### src/rtl/traffic_light_monitor.sv
// Passive monitor for a two-direction (NS/EW) intersection light interface.
// Decodes the active phase and checks phase order, lamp encoding and phase durations.
// Errors are held in sticky flags.
// Optional feature macro: TLM_STALL_CHECK_EN flags an over-long LOCKED phase while it is still running.
module traffic_light_monitor #(
    parameter int T_NS_GREEN = 10,
    parameter int T_NS_AMBER = 3,
    parameter int T_ALL_RED  = 1,
    parameter int T_EW_GREEN = 10,
    parameter int T_EW_AMBER = 3,
    parameter int TOL        = 1,
    parameter int CW         = 16
) (
    input  logic          clk,
    input  logic          rst_n,
    input  logic          tick,
    input  logic          ns_red,
    input  logic          ns_amber,
    input  logic          ns_green,
    input  logic          ew_red,
    input  logic          ew_amber,
    input  logic          ew_green,
    input  logic          clr,
    output logic [2:0]    phase,
    output logic          phase_valid,
    output logic          phase_done,
    output logic [CW-1:0] last_ticks,
    output logic [CW-1:0] cycle_count,
    output logic          err_conflict,
    output logic          err_encoding,
    output logic          err_sequence,
    output logic          err_timing,
    output logic          err_any
);

    typedef enum logic [1:0] {
        SYNC   = 2'd0,
        FIRST  = 2'd1,
        LOCKED = 2'd2
    } state_t;

    localparam logic [2:0] PH_NS_GREEN = 3'd0;
    localparam logic [2:0] PH_NS_AMBER = 3'd1;
    localparam logic [2:0] PH_ALL_RED1 = 3'd2;
    localparam logic [2:0] PH_EW_GREEN = 3'd3;
    localparam logic [2:0] PH_EW_AMBER = 3'd4;
    localparam logic [2:0] PH_ALL_RED2 = 3'd5;

    localparam logic [CW-1:0] CNT_MAX = '1;
    localparam logic [CW-1:0] CNT_ONE = {{(CW-1){1'b0}}, 1'b1};

    state_t        state_q, state_d;
    logic [2:0]    phase_q, phase_d;
    logic [CW-1:0] cnt_q, cnt_d;
    logic          phase_valid_q, phase_valid_d;
    logic          phase_done_q, phase_done_d;
    logic [CW-1:0] last_ticks_q, last_ticks_d;
    logic [CW-1:0] cycle_q, cycle_d;
    logic          err_conflict_q, err_conflict_d;
    logic          err_encoding_q, err_encoding_d;
    logic          err_sequence_q, err_sequence_d;
    logic          err_timing_q, err_timing_d;
    logic          err_any_q, err_any_d;
`ifdef TLM_STALL_CHECK_EN
    logic          stall_q, stall_d;
`endif

    logic ns_r_only, ns_a_only, ns_g_only;
    logic ew_r_only, ew_a_only, ew_g_only;
    logic enc_ns_green, enc_ns_amber, enc_ew_green, enc_ew_amber, enc_all_red;
    logic enc_legal, enc_conflict;
    logic [2:0] samp_phase;
    logic samp_ok;
    logic new_conf, new_enc, new_seq, new_tim;
    int exp_lo, exp_hi;

    function automatic int t_nom(input logic [2:0] p);
        case (p)
            PH_NS_GREEN: return T_NS_GREEN;
            PH_NS_AMBER: return T_NS_AMBER;
            PH_ALL_RED1: return T_ALL_RED;
            PH_EW_GREEN: return T_EW_GREEN;
            PH_EW_AMBER: return T_EW_AMBER;
            PH_ALL_RED2: return T_ALL_RED;
            default:     return 0;
        endcase
    endfunction

    function automatic logic [2:0] succ(input logic [2:0] p);
        return (p == PH_ALL_RED2) ? PH_NS_GREEN : p + 3'd1;
    endfunction

    // Lamp decode: one lamp per direction, and at least one direction red.
    always_comb begin
        ns_r_only    = ns_red & ~ns_amber & ~ns_green;
        ns_a_only    = ~ns_red & ns_amber & ~ns_green;
        ns_g_only    = ~ns_red & ~ns_amber & ns_green;
        ew_r_only    = ew_red & ~ew_amber & ~ew_green;
        ew_a_only    = ~ew_red & ew_amber & ~ew_green;
        ew_g_only    = ~ew_red & ~ew_amber & ew_green;
        enc_ns_green = ns_g_only & ew_r_only;
        enc_ns_amber = ns_a_only & ew_r_only;
        enc_ew_green = ns_r_only & ew_g_only;
        enc_ew_amber = ns_r_only & ew_a_only;
        enc_all_red  = ns_r_only & ew_r_only;
        enc_legal    = enc_ns_green | enc_ns_amber | enc_ew_green | enc_ew_amber | enc_all_red;
        enc_conflict = (ns_green | ns_amber) & (ew_green | ew_amber);
    end

    // All-red resolves from the tracked phase; all-red right after a green has no valid meaning.
    always_comb begin
        samp_phase = phase_q;
        samp_ok    = 1'b1;
        if (enc_ns_green) begin
            samp_phase = PH_NS_GREEN;
        end else if (enc_ns_amber) begin
            samp_phase = PH_NS_AMBER;
        end else if (enc_ew_green) begin
            samp_phase = PH_EW_GREEN;
        end else if (enc_ew_amber) begin
            samp_phase = PH_EW_AMBER;
        end else if (phase_q == PH_NS_AMBER || phase_q == PH_ALL_RED1) begin
            samp_phase = PH_ALL_RED1;
        end else if (phase_q == PH_EW_AMBER || phase_q == PH_ALL_RED2) begin
            samp_phase = PH_ALL_RED2;
        end else begin
            samp_ok = 1'b0;
        end
    end

    always_comb begin
        exp_lo = (t_nom(phase_q) == 0) ? 0 : t_nom(phase_q) - 1;
        exp_hi = exp_lo + TOL;
    end

    always_comb begin
        state_d      = state_q;
        phase_d      = phase_q;
        cnt_d        = cnt_q;
        phase_done_d = 1'b0;
        last_ticks_d = last_ticks_q;
        cycle_d      = cycle_q;
        new_conf     = enc_conflict;
        new_enc      = 1'b0;
        new_seq      = 1'b0;
        new_tim      = 1'b0;
`ifdef TLM_STALL_CHECK_EN
        stall_d      = stall_q;
`endif

        case (state_q)
            SYNC: begin
                cnt_d = '0;
`ifdef TLM_STALL_CHECK_EN
                stall_d = 1'b0;
`endif
                if (enc_ns_green || enc_ew_green) begin
                    state_d = FIRST;
                    phase_d = enc_ns_green ? PH_NS_GREEN : PH_EW_GREEN;
                    cnt_d   = tick ? CNT_ONE : '0;
                end
            end

            FIRST, LOCKED: begin
                if (!enc_legal) begin
                    new_enc = 1'b1;
                    state_d = SYNC;
                    cnt_d   = '0;
                end else if (samp_ok && samp_phase == phase_q) begin
                    if (tick && cnt_q != CNT_MAX) begin
                        cnt_d = cnt_q + CNT_ONE;
                    end
`ifdef TLM_STALL_CHECK_EN
                    if (state_q == LOCKED && !stall_q && int'(cnt_d) > exp_hi) begin
                        new_tim = 1'b1;
                        stall_d = 1'b1;
                    end
`endif
                end else if (samp_ok && samp_phase == succ(phase_q)) begin
                    phase_done_d = 1'b1;
                    last_ticks_d = cnt_q;
                    if (state_q == LOCKED && (int'(cnt_q) < exp_lo || int'(cnt_q) > exp_hi)) begin
                        new_tim = 1'b1;
                    end
                    if (state_q == LOCKED && phase_q == PH_ALL_RED2 && cycle_q != CNT_MAX) begin
                        cycle_d = cycle_q + CNT_ONE;
                    end
                    state_d = LOCKED;
                    phase_d = samp_phase;
                    cnt_d   = tick ? CNT_ONE : '0;
`ifdef TLM_STALL_CHECK_EN
                    stall_d = 1'b0;
`endif
                end else begin
                    new_seq = 1'b1;
`ifdef TLM_STALL_CHECK_EN
                    stall_d = 1'b0;
`endif
                    if (enc_ns_green || enc_ew_green) begin
                        state_d = FIRST;
                        phase_d = samp_phase;
                        cnt_d   = tick ? CNT_ONE : '0;
                    end else begin
                        state_d = SYNC;
                        cnt_d   = '0;
                    end
                end
            end

            default: begin
                state_d = SYNC;
                cnt_d   = '0;
            end
        endcase

        phase_valid_d  = (state_d != SYNC);
        // A freshly detected error wins over a simultaneous clear.
        err_conflict_d = (err_conflict_q & ~clr) | new_conf;
        err_encoding_d = (err_encoding_q & ~clr) | new_enc;
        err_sequence_d = (err_sequence_q & ~clr) | new_seq;
        err_timing_d   = (err_timing_q & ~clr) | new_tim;
        err_any_d      = err_conflict_d | err_encoding_d | err_sequence_d | err_timing_d;
    end

    always_ff @(posedge clk or negedge rst_n) begin
        if (!rst_n) begin
            state_q        <= SYNC;
            phase_q        <= '0;
            cnt_q          <= '0;
            phase_valid_q  <= 1'b0;
            phase_done_q   <= 1'b0;
            last_ticks_q   <= '0;
            cycle_q        <= '0;
            err_conflict_q <= 1'b0;
            err_encoding_q <= 1'b0;
            err_sequence_q <= 1'b0;
            err_timing_q   <= 1'b0;
            err_any_q      <= 1'b0;
`ifdef TLM_STALL_CHECK_EN
            stall_q        <= 1'b0;
`endif
        end else begin
            state_q        <= state_d;
            phase_q        <= phase_d;
            cnt_q          <= cnt_d;
            phase_valid_q  <= phase_valid_d;
            phase_done_q   <= phase_done_d;
            last_ticks_q   <= last_ticks_d;
            cycle_q        <= cycle_d;
            err_conflict_q <= err_conflict_d;
            err_encoding_q <= err_encoding_d;
            err_sequence_q <= err_sequence_d;
            err_timing_q   <= err_timing_d;
            err_any_q      <= err_any_d;
`ifdef TLM_STALL_CHECK_EN
            stall_q        <= stall_d;
`endif
        end
    end

    assign phase        = phase_q;
    assign phase_valid  = phase_valid_q;
    assign phase_done   = phase_done_q;
    assign last_ticks   = last_ticks_q;
    assign cycle_count  = cycle_q;
    assign err_conflict = err_conflict_q;
    assign err_encoding = err_encoding_q;
    assign err_sequence = err_sequence_q;
    assign err_timing   = err_timing_q;
    assign err_any      = err_any_q;

endmodule
### config.mk
export PLATFORM = asap7
export DESIGN_NAME = traffic_light_monitor
export DESIGN_NICKNAME = d
export VERILOG_FILES = /design/src/rtl/traffic_light_monitor.sv
export SDC_FILE = /design/constraint.sdc
export NUM_CORES = 1
export LEC_CHECK = 0
export ABC_AREA = 1
export BUFFER_PORTS_ARGS = -buffer_cell BUFx2_ASAP7_75t_R
export CAP_MARGIN = 20
export CORE_MARGIN = 1.5
export CORE_UTILIZATION = 55
export CORNER = BC
export DETAILED_ROUTE_END_ITERATION = 10
export PLACE_DENSITY = 0.81
export SYNTH_ARGS = -nofsm -noshare
export SYNTH_HDL_FRONTEND = slang
export SYNTH_SLANG_ARGS = --single-unit
### constraint.sdc
# times in ps, capacitances in fF
create_clock -name clk -period 650 [get_ports clk]
set_input_delay 195 -clock clk [delete_from_list [all_inputs] [get_ports clk]]
set_output_delay 195 -clock clk [all_outputs]
set_load 1 [all_outputs]
==> flow_metrics.tcl, run 1 <==
set metrics [dict create \
    pwr-share-clk_pct 47.9 \
    drv_slew 0 \
    vdd_drop_max_v 0.00144 \
    path_clk_slew_ps 22 \
    arrival_ps 438 \
    critPathSlowestCell "NAND2x2" \
    io_buffer_count 51 \
    drt.antenna.violating_nets 0 \
    synthFlopType "DFFASRHQNx1" \
    grtUsageTotal_pct 7.09 \
    crit_chain "BUFx2 -> NOR2x2 -> NAND2x2 -> NOR2x2 -> NOR2x2 -> AOI21x1 -> XOR2x2 -> NOR2x2 -> AND2x4 -> NAND2x2 -> NOR2x1 -> AO21x1" \
    hold_path_class "reg2reg" \
    leakagePower_uw 0.0369 \
    yosys_warnings 1 \
    fin_crit_sh_pct 61.2 \
    gp_congestion 0.557 \
    nets 542 \
    clock_skew_ps 3.92 \
    switching_share_pct 33.9 \
    rows 38 \
    start_util_pct 56.3 \
    pin_count 52 \
    wl_um 987 \
    cp_max_fo 34 \
    chipHeight_um 13.4 \
    cts-root-buf "BUFx2" \
    cts.htree.levels 3 \
    syn2layout_area_growth_pct 15.3 \
    antenna_cells 0 \
    status "finished clean" \
    grt_pass1_vias 3543 \
    synth_common_cells "INVx1 (69), DFFASRHQNx1 (60), NOR2x1 (45)" \
    endpoint_kind "flop" \
    yosysTopAreaCellShare_pct 38.0 \
    crit_required_ps 690 \
    final_area_um2 69.0 \
    layout-drive-gt1-share_pct 31.7 \
    postPlaceCellArea_um2 67.2 \
    drt_iter0_drc 88 \
    async_flop_share_pct 100 \
    path_class "in2reg" \
    coreArea_um2 106 \
    power.net_switching_uw 80.4 \
    synth-seq-cells 60 \
    drc 0 \
    cts_resized 0 \
    dp_hpwl_um 781 \
    worst-path-buf-inv 1 \
    critPathMostFrequentCell "NOR2x2" \
    fmax_mhz 2510 \
    crit_path_max_incr_delay_ps 45 \
    p_comb_share_pct 16.6 \
    clock_latency_ps 46 \
    drtPass1Iterations 4 \
    yosys-top-cells-area "DFFASRHQNx1 (38%), OAI21x1 (6.8%), NOR2x1 (6.6%)" \
    viasPerCell 6.07 \
    cts_tree "built" \
    post-place-cells 597 \
    seqPwrFrac_pct 35.5 \
    finalSetupViolCount 0 \
    num_vias 3718 \
    cts_sinks 60 \
    cts-hold-fix-buffers 0 \
    period_minus_slack_ps 398 \
    postSynthAreaPerCell_um2 0.143 \
    wl_per_cell_um 1.61 \
    netlist_area_um2 59.9 \
    die_area_um2 180 \
    slew_headroom_pct 28.8 \
    tightest_slew_ps 228 \
    ys_seq_area_share_pct 38.0 \
    cts_buffers 9 \
    p_per_area_nw_per_um2 3440 \
    cpLargestDelayFamily "simple AND/OR/NAND/NOR gates" \
    clockBufferDepth 2 \
    cap_viol_max_count 0 \
    intPower_uw 157 \
    grt_pass1_wl_um 1690 \
    grt_start_max_net_pins 61 \
    post-cts-setup-buffers 0 \
    synth.most_common_cell "INVx1" \
    hold_viol 0 \
    die_w_um 13.4 \
    synth.largest_area_cell "DFFASRHQNx1" \
    stdcell_count 613 \
    start_kind "input pin" \
    fin_tns_setup_ps 0 \
    netlist_instances 420 \
    rsz0062_at_grt "false" \
    p_total_uw 237 \
    grt-ovfl-total 0 \
    synth.distinct_cells 38 \
]
-- power by group through the flow --
stage          logic (µW)  clock network [µW]  registers (µW)
2_1_floorplan        32.7                   0            85.8
3_3_place_gp         38.5                   0            86.8
3_5_place_dp         39.5                   0            86.9
4_1_cts              39.5                 115            84.1
5_1_grt              41.7                 120            84.2
6_report             39.5                 114            84.1
-- worst reg2reg max path, stage by stage (launching register included) --
cell         delay, ps
DFFASRHQNx1         62
NOR2x2              22
NAND3x2             23
NOR3x2              19
NAND3x2             22
NOR3x2              21
NAND3x2             20
OAI21x1             52
BUFx12f             37
INVx5               14
NAND2x2             20
OAI21x1             17
-- worst paths after layout --
check | startpoint | to | depth (start not counted) | slack, ps
setup / recovery | ns_green | last_ticks[11] | 12 | 252
hold / removal | cycle_count[15] | cycle_count[15] | 1 | 47
setup reg to reg | cnt_q[1] | cnt_q[9] | 11 | 307
hold reg to reg | cycle_count[15] | cycle_count[15] | 1 | 47
max in group asynchronous | rst_n | cycle_count[12] | 1 | 417
min in group asynchronous | rst_n | cnt_q[10] | 1 | 176
-- through the flow --
step	hold slack [ps]	setup slack (ps)	utilization [%]
floorplan	44.0	259	-
finish	47.4	252	64.9
global placement	45.4	212	63.0
detailed placement	47.6	207	63.2
global route	49.3	247	64.9
CTS	47.8	255	64.9
-- metal layers --
metal  global-route usage (%)  wire length [µm]  part of all wire, %  vias to the layer above
M5                       2.78                39                  4.0                        0
M6                          0                 0                    0                        0
M2                       16.7               385                   39                     2059
M1                          -                 -                    -                     1448
M3                       13.7               491                   50                      169
M7                          0                 0                    0                        -
M4                       1.69                71                  7.2                       42
-- placed cells by master (no fill, tap or decap), types with 2 or more instances in the layout --
| master | count |
|---|---|
| BUFx8 | 3 |
| NOR3x2 | 2 |
| NAND3x2 | 13 |
| OR2x2 | 2 |
| AOI21x1 | 21 |
| NAND3x1 | 4 |
| OA21x2 | 4 |
| INVx1 | 69 |
| NOR2x1 | 45 |
| INVx4 | 2 |
| AND4x1 | 4 |
| NAND2x1 | 35 |
| BUFx2 | 60 |
| INVx3 | 3 |
| BUFx12 | 2 |
| NAND2x2 | 11 |
| XNOR2x2 | 2 |
| NOR2x2 | 11 |
| INVx2 | 10 |
| XOR2x2 | 21 |
| DFFASRHQNx1 | 60 |
| AND2x2 | 16 |
| AND3x1 | 10 |
| OAI21x1 | 35 |
| AO21x1 | 21 |
| TIEHIx1 | 60 |
-- flip-flops by register name (all words and copies together) (netlist names) --
signal        cells
err_encoding      1
err_any           1
err_sequence      1
cycle_count      16
cnt_q            16
last_ticks       16
phase             3
err_timing        1
phase_valid       1
state_q           2
phase_done        1
err_conflict      1
-- final cells by class --
class	instances	area, µm²
fill	550	37.4
multi-input combinational	265	31.6
sequential	60	22.7
inverter	84	4.07
timing repair buffer	52	3.98
tie	60	2.62
tap	76	2.22
clock buffer	14	1.65
clock inverter	2	0.146
-- cell families after synthesis --
logic type      synth area share [%]
buf+inv                         9.14
compound gates                  15.3
xor+xnor                        6.16
simple gates                    31.3
other cells                   0.0731
flops                           38.0
No activity file was read; power rests on OpenSTA's default activity.
==> inputs of run 2 (changes only) <==
- clock period: 650 -> 380 ps (I/O delays scaled with it)
==> flow_metrics.tcl, run 2 (synthesized netlist as in run 1, its figures left out) <==
set metrics [dict create \
    layout-drive-gt1-share_pct 32.4 \
    viasPerCell 6.03 \
    status "finished clean" \
    endpoint_kind "flop" \
    cts_sinks 60 \
    drt.antenna.violating_nets 0 \
    grtUsageTotal_pct 7.07 \
    fin_crit_sh_pct 81.7 \
    cts.htree.levels 3 \
    clock_skew_ps 4.48 \
    fill_cells 574 \
    io_buffer_count 51 \
    chipHeight_um 13.4 \
    grt-ovfl-total 0 \
    drtPass1Iterations 4 \
    dp_hpwl_um 797 \
    clockBufferDepth 2 \
    die_w_um 13.4 \
    slew_headroom_pct 34.2 \
    fmax_mhz 3220 \
    rows 38 \
    path_clk_slew_ps 26 \
    gp_congestion 0.518 \
    cts-hold-fix-buffers 0 \
    cp_max_fo 19 \
    drv_slew 0 \
    grt_use_m2_pct 15.8 \
    cap_viol_max_count 0 \
    m3_length_um 499 \
    vdd_drop_max_v 0.00245 \
    cts_buffers 9 \
    wl_um 987 \
    period_minus_slack_ps 310 \
    num_vias 3734 \
    rsz0062_at_grt "false" \
    grt_start_max_net_pins 61 \
    nets 548 \
    cts_resized 0 \
    pin_count 52 \
    stdcell_count 619 \
    grt_busiest_layer "M2" \
    drc 0 \
    finalSetupViolCount 0 \
    gr-usage-m3_pct 14.1 \
    leakagePower_uw 0.0377 \
    antenna_cells 0 \
    start_kind "input pin" \
    use_m4_pct 2.22 \
    grt_pass1_vias 3615 \
    post-place-cells 603 \
    cts_tree "built" \
    clock_latency_ps 48 \
    start_util_pct 56.3 \
    drt_iter0_drc 99 \
    layout_commonest_cell "INVx1" \
    arrival_ps 343 \
    die_area_um2 180 \
    syn2layout_area_growth_pct 15.8 \
    grt_pass1_wl_um 1670 \
    wl_per_cell_um 1.59 \
    wirelength_m2_um 372 \
    hold_viol 0 \
    cts-root-buf "BUFx2" \
    crit_required_ps 413 \
    final_cell_mix "INVx1 (69), BUFx2 (60), DFFASRHQNx1 (60), TIEHIx1 (60), NOR2x1 (45)" \
    hold_path_class "reg2reg" \
    coreArea_um2 106 \
    post-cts-setup-buffers 0 \
    path_class "in2reg" \
    fin_tns_setup_ps 0 \
    tightest_slew_ps 211 \
    dr_wl_m4_um 83 \
    p_per_area_nw_per_um2 5630 \
]
## run 2: changes by cell type in the layout (fill, tap and decap cells not counted), sizes merged
cell	delta
BUF	+3
INV	+3
## run 2: worst paths after layout
kind | end | startpoint | cells past startpoint | slack (ps)
hold reg to reg | cycle_count[15] | cycle_count[15] | 1 | 47
hold / removal | cycle_count[15] | cycle_count[15] | 1 | 47
setup / recovery | cycle_count[3] | ns_green | 13 | 70
max in group asynchronous | err_conflict | rst_n | 1 | 234
min in group asynchronous | cnt_q[10] | rst_n | 1 | 93
setup reg to reg | cnt_q[1] | cnt_q[2] | 10 | 70
## run 2: routing by layer
layer | vias up | part of all wire, %
M1 | 1460 | -
M4 | 38 | 8.4
M5 | 0 | 3.1
M6 | 0 | 0
M7 | - | 0
M2 | 2057 | 38
M3 | 179 | 51
## run 2: report_power, final
part | switching [µW] | internal, µW
Combinational | 43.9 | 22.5
Sequential | 3.74 | 140
Clock | 102 | 77.4
## run 2: worst max-delay path, stage by stage
cell     delay [ps]
BUFx2            16
NOR2x2           12
NAND2x2          15
NOR2x2           18
NOR2x2           11
AOI21x1          11
XOR2x2           32
NOR2x2           11
AND2x4           19
NAND2x2          12
NOR2x2           28
AND2x2           28
NOR2x1            8
## run 2: metrics by stage
stage	worst slack [ps]	hold slack, ps	area [µm²]	power, µW	util [%]
final	69.7	46.9	69.3	390	65.1
after global routing	59.6	48.6	69.3	406	65.1
after CTS	70.9	46.7	69.3	392	65.1
after detailed placement	23.5	46.7	67.7	215	63.6
after global placement	28.2	46.5	67.7	215	63.6
after floorplan	70.3	44.0	62.4	203	-
## run 2: area by class of cell
class / count / area [µm²] / area share, %
Timing Repair Buffer: 58 / 4.45 / 6.42
Multi-Input combinational cell: 265 / 31.6 / 45.6
Tie cell: 60 / 2.62 / 3.79
Clock inverter: 5 / 0.481 / 0.694
Tap cell: 76 / 2.22 / 3.20
Sequential cell: 60 / 22.7 / 32.8
Clock buffer: 11 / 1.12 / 1.62
Inverter: 84 / 4.07 / 5.87
==> inputs of run 3 (changes only) <==
- CORE_UTILIZATION: 55 -> 54
- PLACE_DENSITY: 0.81 -> 0.83
- clock period: 380 -> 285 ps (I/O delays scaled with it)
==> flow_metrics.tcl, run 3 (synthesized netlist as in run 1, its figures left out) <==
set metrics [dict create \
    crit_path_max_incr_delay_ps 70 \
    drt_iter0_drc 52 \
    cap_viol_max_count 0 \
    reg2reg_depth 13 \
    drv_slew 0 \
    tightest_slew_ps 161 \
    hold_ws_ps 47.4 \
    path_clk_slew_ps 26 \
    dr_wl_m4_um 90 \
    antenna_cells 0 \
    start_util_pct 55.7 \
    cts_buffers 9 \
    holdPathEnd "cycle_count[15]" \
    r2r_start "phase[1]" \
    nets 584 \
    hold_viol 0 \
    fill_cells 501 \
    crit_chain "INVx3 -> NAND2x2 -> NAND2x1 -> OAI21x1 -> AOI21x1 -> XOR2x2 -> NOR2x2 -> AND2x4 -> NAND2x2 -> NOR2x2 -> BUFx3 -> AOI21x1 -> NOR2x1" \
    vdd_drop_max_v 0.00403 \
    leakagePower_uw 0.0428 \
    p_per_area_nw_per_um2 7730 \
    pre_cts_ws_ps -23.3 \
    cts_sinks 60 \
    rows 38 \
    pin_count 52 \
    grtUsageTotal_pct 7.41 \
    start_kind "flop" \
    reg2reg_setup_slack_ps 11 \
    dp_hpwl_um 842 \
    crit_required_ps 328 \
    layout_commonest_cell "INVx1" \
    grt-ovfl-total 0 \
    status "finished clean" \
    viasPerCell 5.97 \
    final_core_util_pct 68.0 \
    arrival_ps 316 \
    drc 0 \
    path_class "reg2reg" \
    clockBufferDepth 2 \
    die_w_um 13.5 \
    wl_per_cell_um 1.58 \
    rsz0062_at_grt "false" \
    reg2reg_to "cycle_count[4]" \
    num_vias 3909 \
    slew_headroom_pct 49.6 \
    cts-root-buf "BUFx2" \
    die_area_um2 183 \
    gp_congestion 0.535 \
    cts-hold-fix-buffers 0 \
    fin_tns_setup_ps 0 \
    cts_tree "built" \
    layout-drive-gt1-share_pct 36.6 \
    hold_path_class "reg2reg" \
    min_path_cells 1 \
    clock_skew_ps 3.74 \
    fmax_mhz 3650 \
    worst-path-buf-inv 2 \
    finalSetupViolCount 0 \
    chipHeight_um 13.5 \
    coreArea_um2 107 \
    fin_ws_ps 11.3 \
    final_cell_mix "INVx1 (69), BUFx2 (60), DFFASRHQNx1 (60), TIEHIx1 (60), NOR2x1 (45)" \
    endpoint_kind "flop" \
    grt_pass1_vias 3816 \
    fin_crit_sh_pct 96.0 \
    wirelength_m2_um 372 \
    cts.htree.levels 3 \
    hp-start "cycle_count[15]" \
    m3_length_um 533 \
    grt_start_max_net_pins 61 \
    syn2layout_area_growth_pct 22.2 \
    cpLargestDelayFamily "simple AND/OR/NAND/NOR gates" \
    grt_pass1_wl_um 1760 \
    clock_latency_ps 47 \
    wl_um 1030 \
    drt.antenna.violating_nets 0 \
    critPathSlowestCell "DFFASRHQNx1" \
    drtPass1Iterations 6 \
    cp_max_fo 15 \
    io_buffer_count 51 \
    period_minus_slack_ps 274 \
]
## run 3: cell count changes in the layout (fill, tap and decap cells not counted)
cell	previous run	this run
BUFx3	5	34
INVx4	2	4
BUFx6f	2	9
INVx3	2	1
INVx5	5	2
BUFx12	2	4
## run 3: worst max path at each step
stage	endpoint	cells past startpoint	slack, ps	start
after floorplan	cnt_q[11]	13	4	ns_green
after global placement	cycle_count[3]	14	-18	ew_amber
after detailed placement	cycle_count[4]	14	-23	ew_amber
after CTS	cycle_count[4]	13	13	phase[1]
after global routing	cycle_count[6]	13	1	phase[1]
final	cycle_count[4]	13	11	phase[1]
## run 3: final cells by class
cell class              instances  area, µm²  share of cell area [%]
tie cells                      60       2.62                    3.59
clock buffers                  13       1.59                    2.17
well taps                      76       2.22                    3.03
clock inverters                 3      0.277                   0.379
multi-input cells             265       31.6                    43.2
flip-flops and latches         60       22.7                    31.1
inverters                      84       4.07                    5.56
repair buffers                 94       8.00                    10.9
## run 3: layer usage
metal,part of all wire (%),vias to the layer above,track usage (%)
M1,-,1531,-
M2,36,2128,16.3
M6,0,0,0
M5,3.5,0,2.58
M4,8.7,43,2.12
M3,52,207,15.2
M7,0,-,0
## run 3: power by group
group / internal, µW / leakage, µW / switching, µW
combinational: 39.3 / 0.0351 / 62.5
sequential: 187 / 0.00614 / 3.95
clock: 144 / 0.00152 / 129
## run 3: repair_timing
| action | 4_1_cts | 5_1_grt |
|---|---|---|
| setup buffers | 3 | 0 |
| gates resized for setup | 0 | 0 |
| setup endpoints to repair | 3 | 0 |
## run 3: metrics by stage
stage / power, µW / area [µm²] / cells
after global routing: 583 / 73.1 / 655
after CTS: 567 / 73.1 / 655
final: 565 / 73.1 / 655
after detailed placement: 297 / 71.0 / 636
after floorplan: 270 / 62.4 / 479
after global placement: 296 / 71.0 / 636
## run 3: worst register-to-register path: stages, from the launching register on
cell	delay (ps)
DFFASRHQNx1	70
INVx3	17
NAND2x2	10
NAND2x1	12
OAI21x1	11
AOI21x1	12
XOR2x2	32
NOR2x2	11
AND2x4	17
NAND2x2	11
NOR2x2	22
BUFx3	27
AOI21x1	10
NOR2x1	8
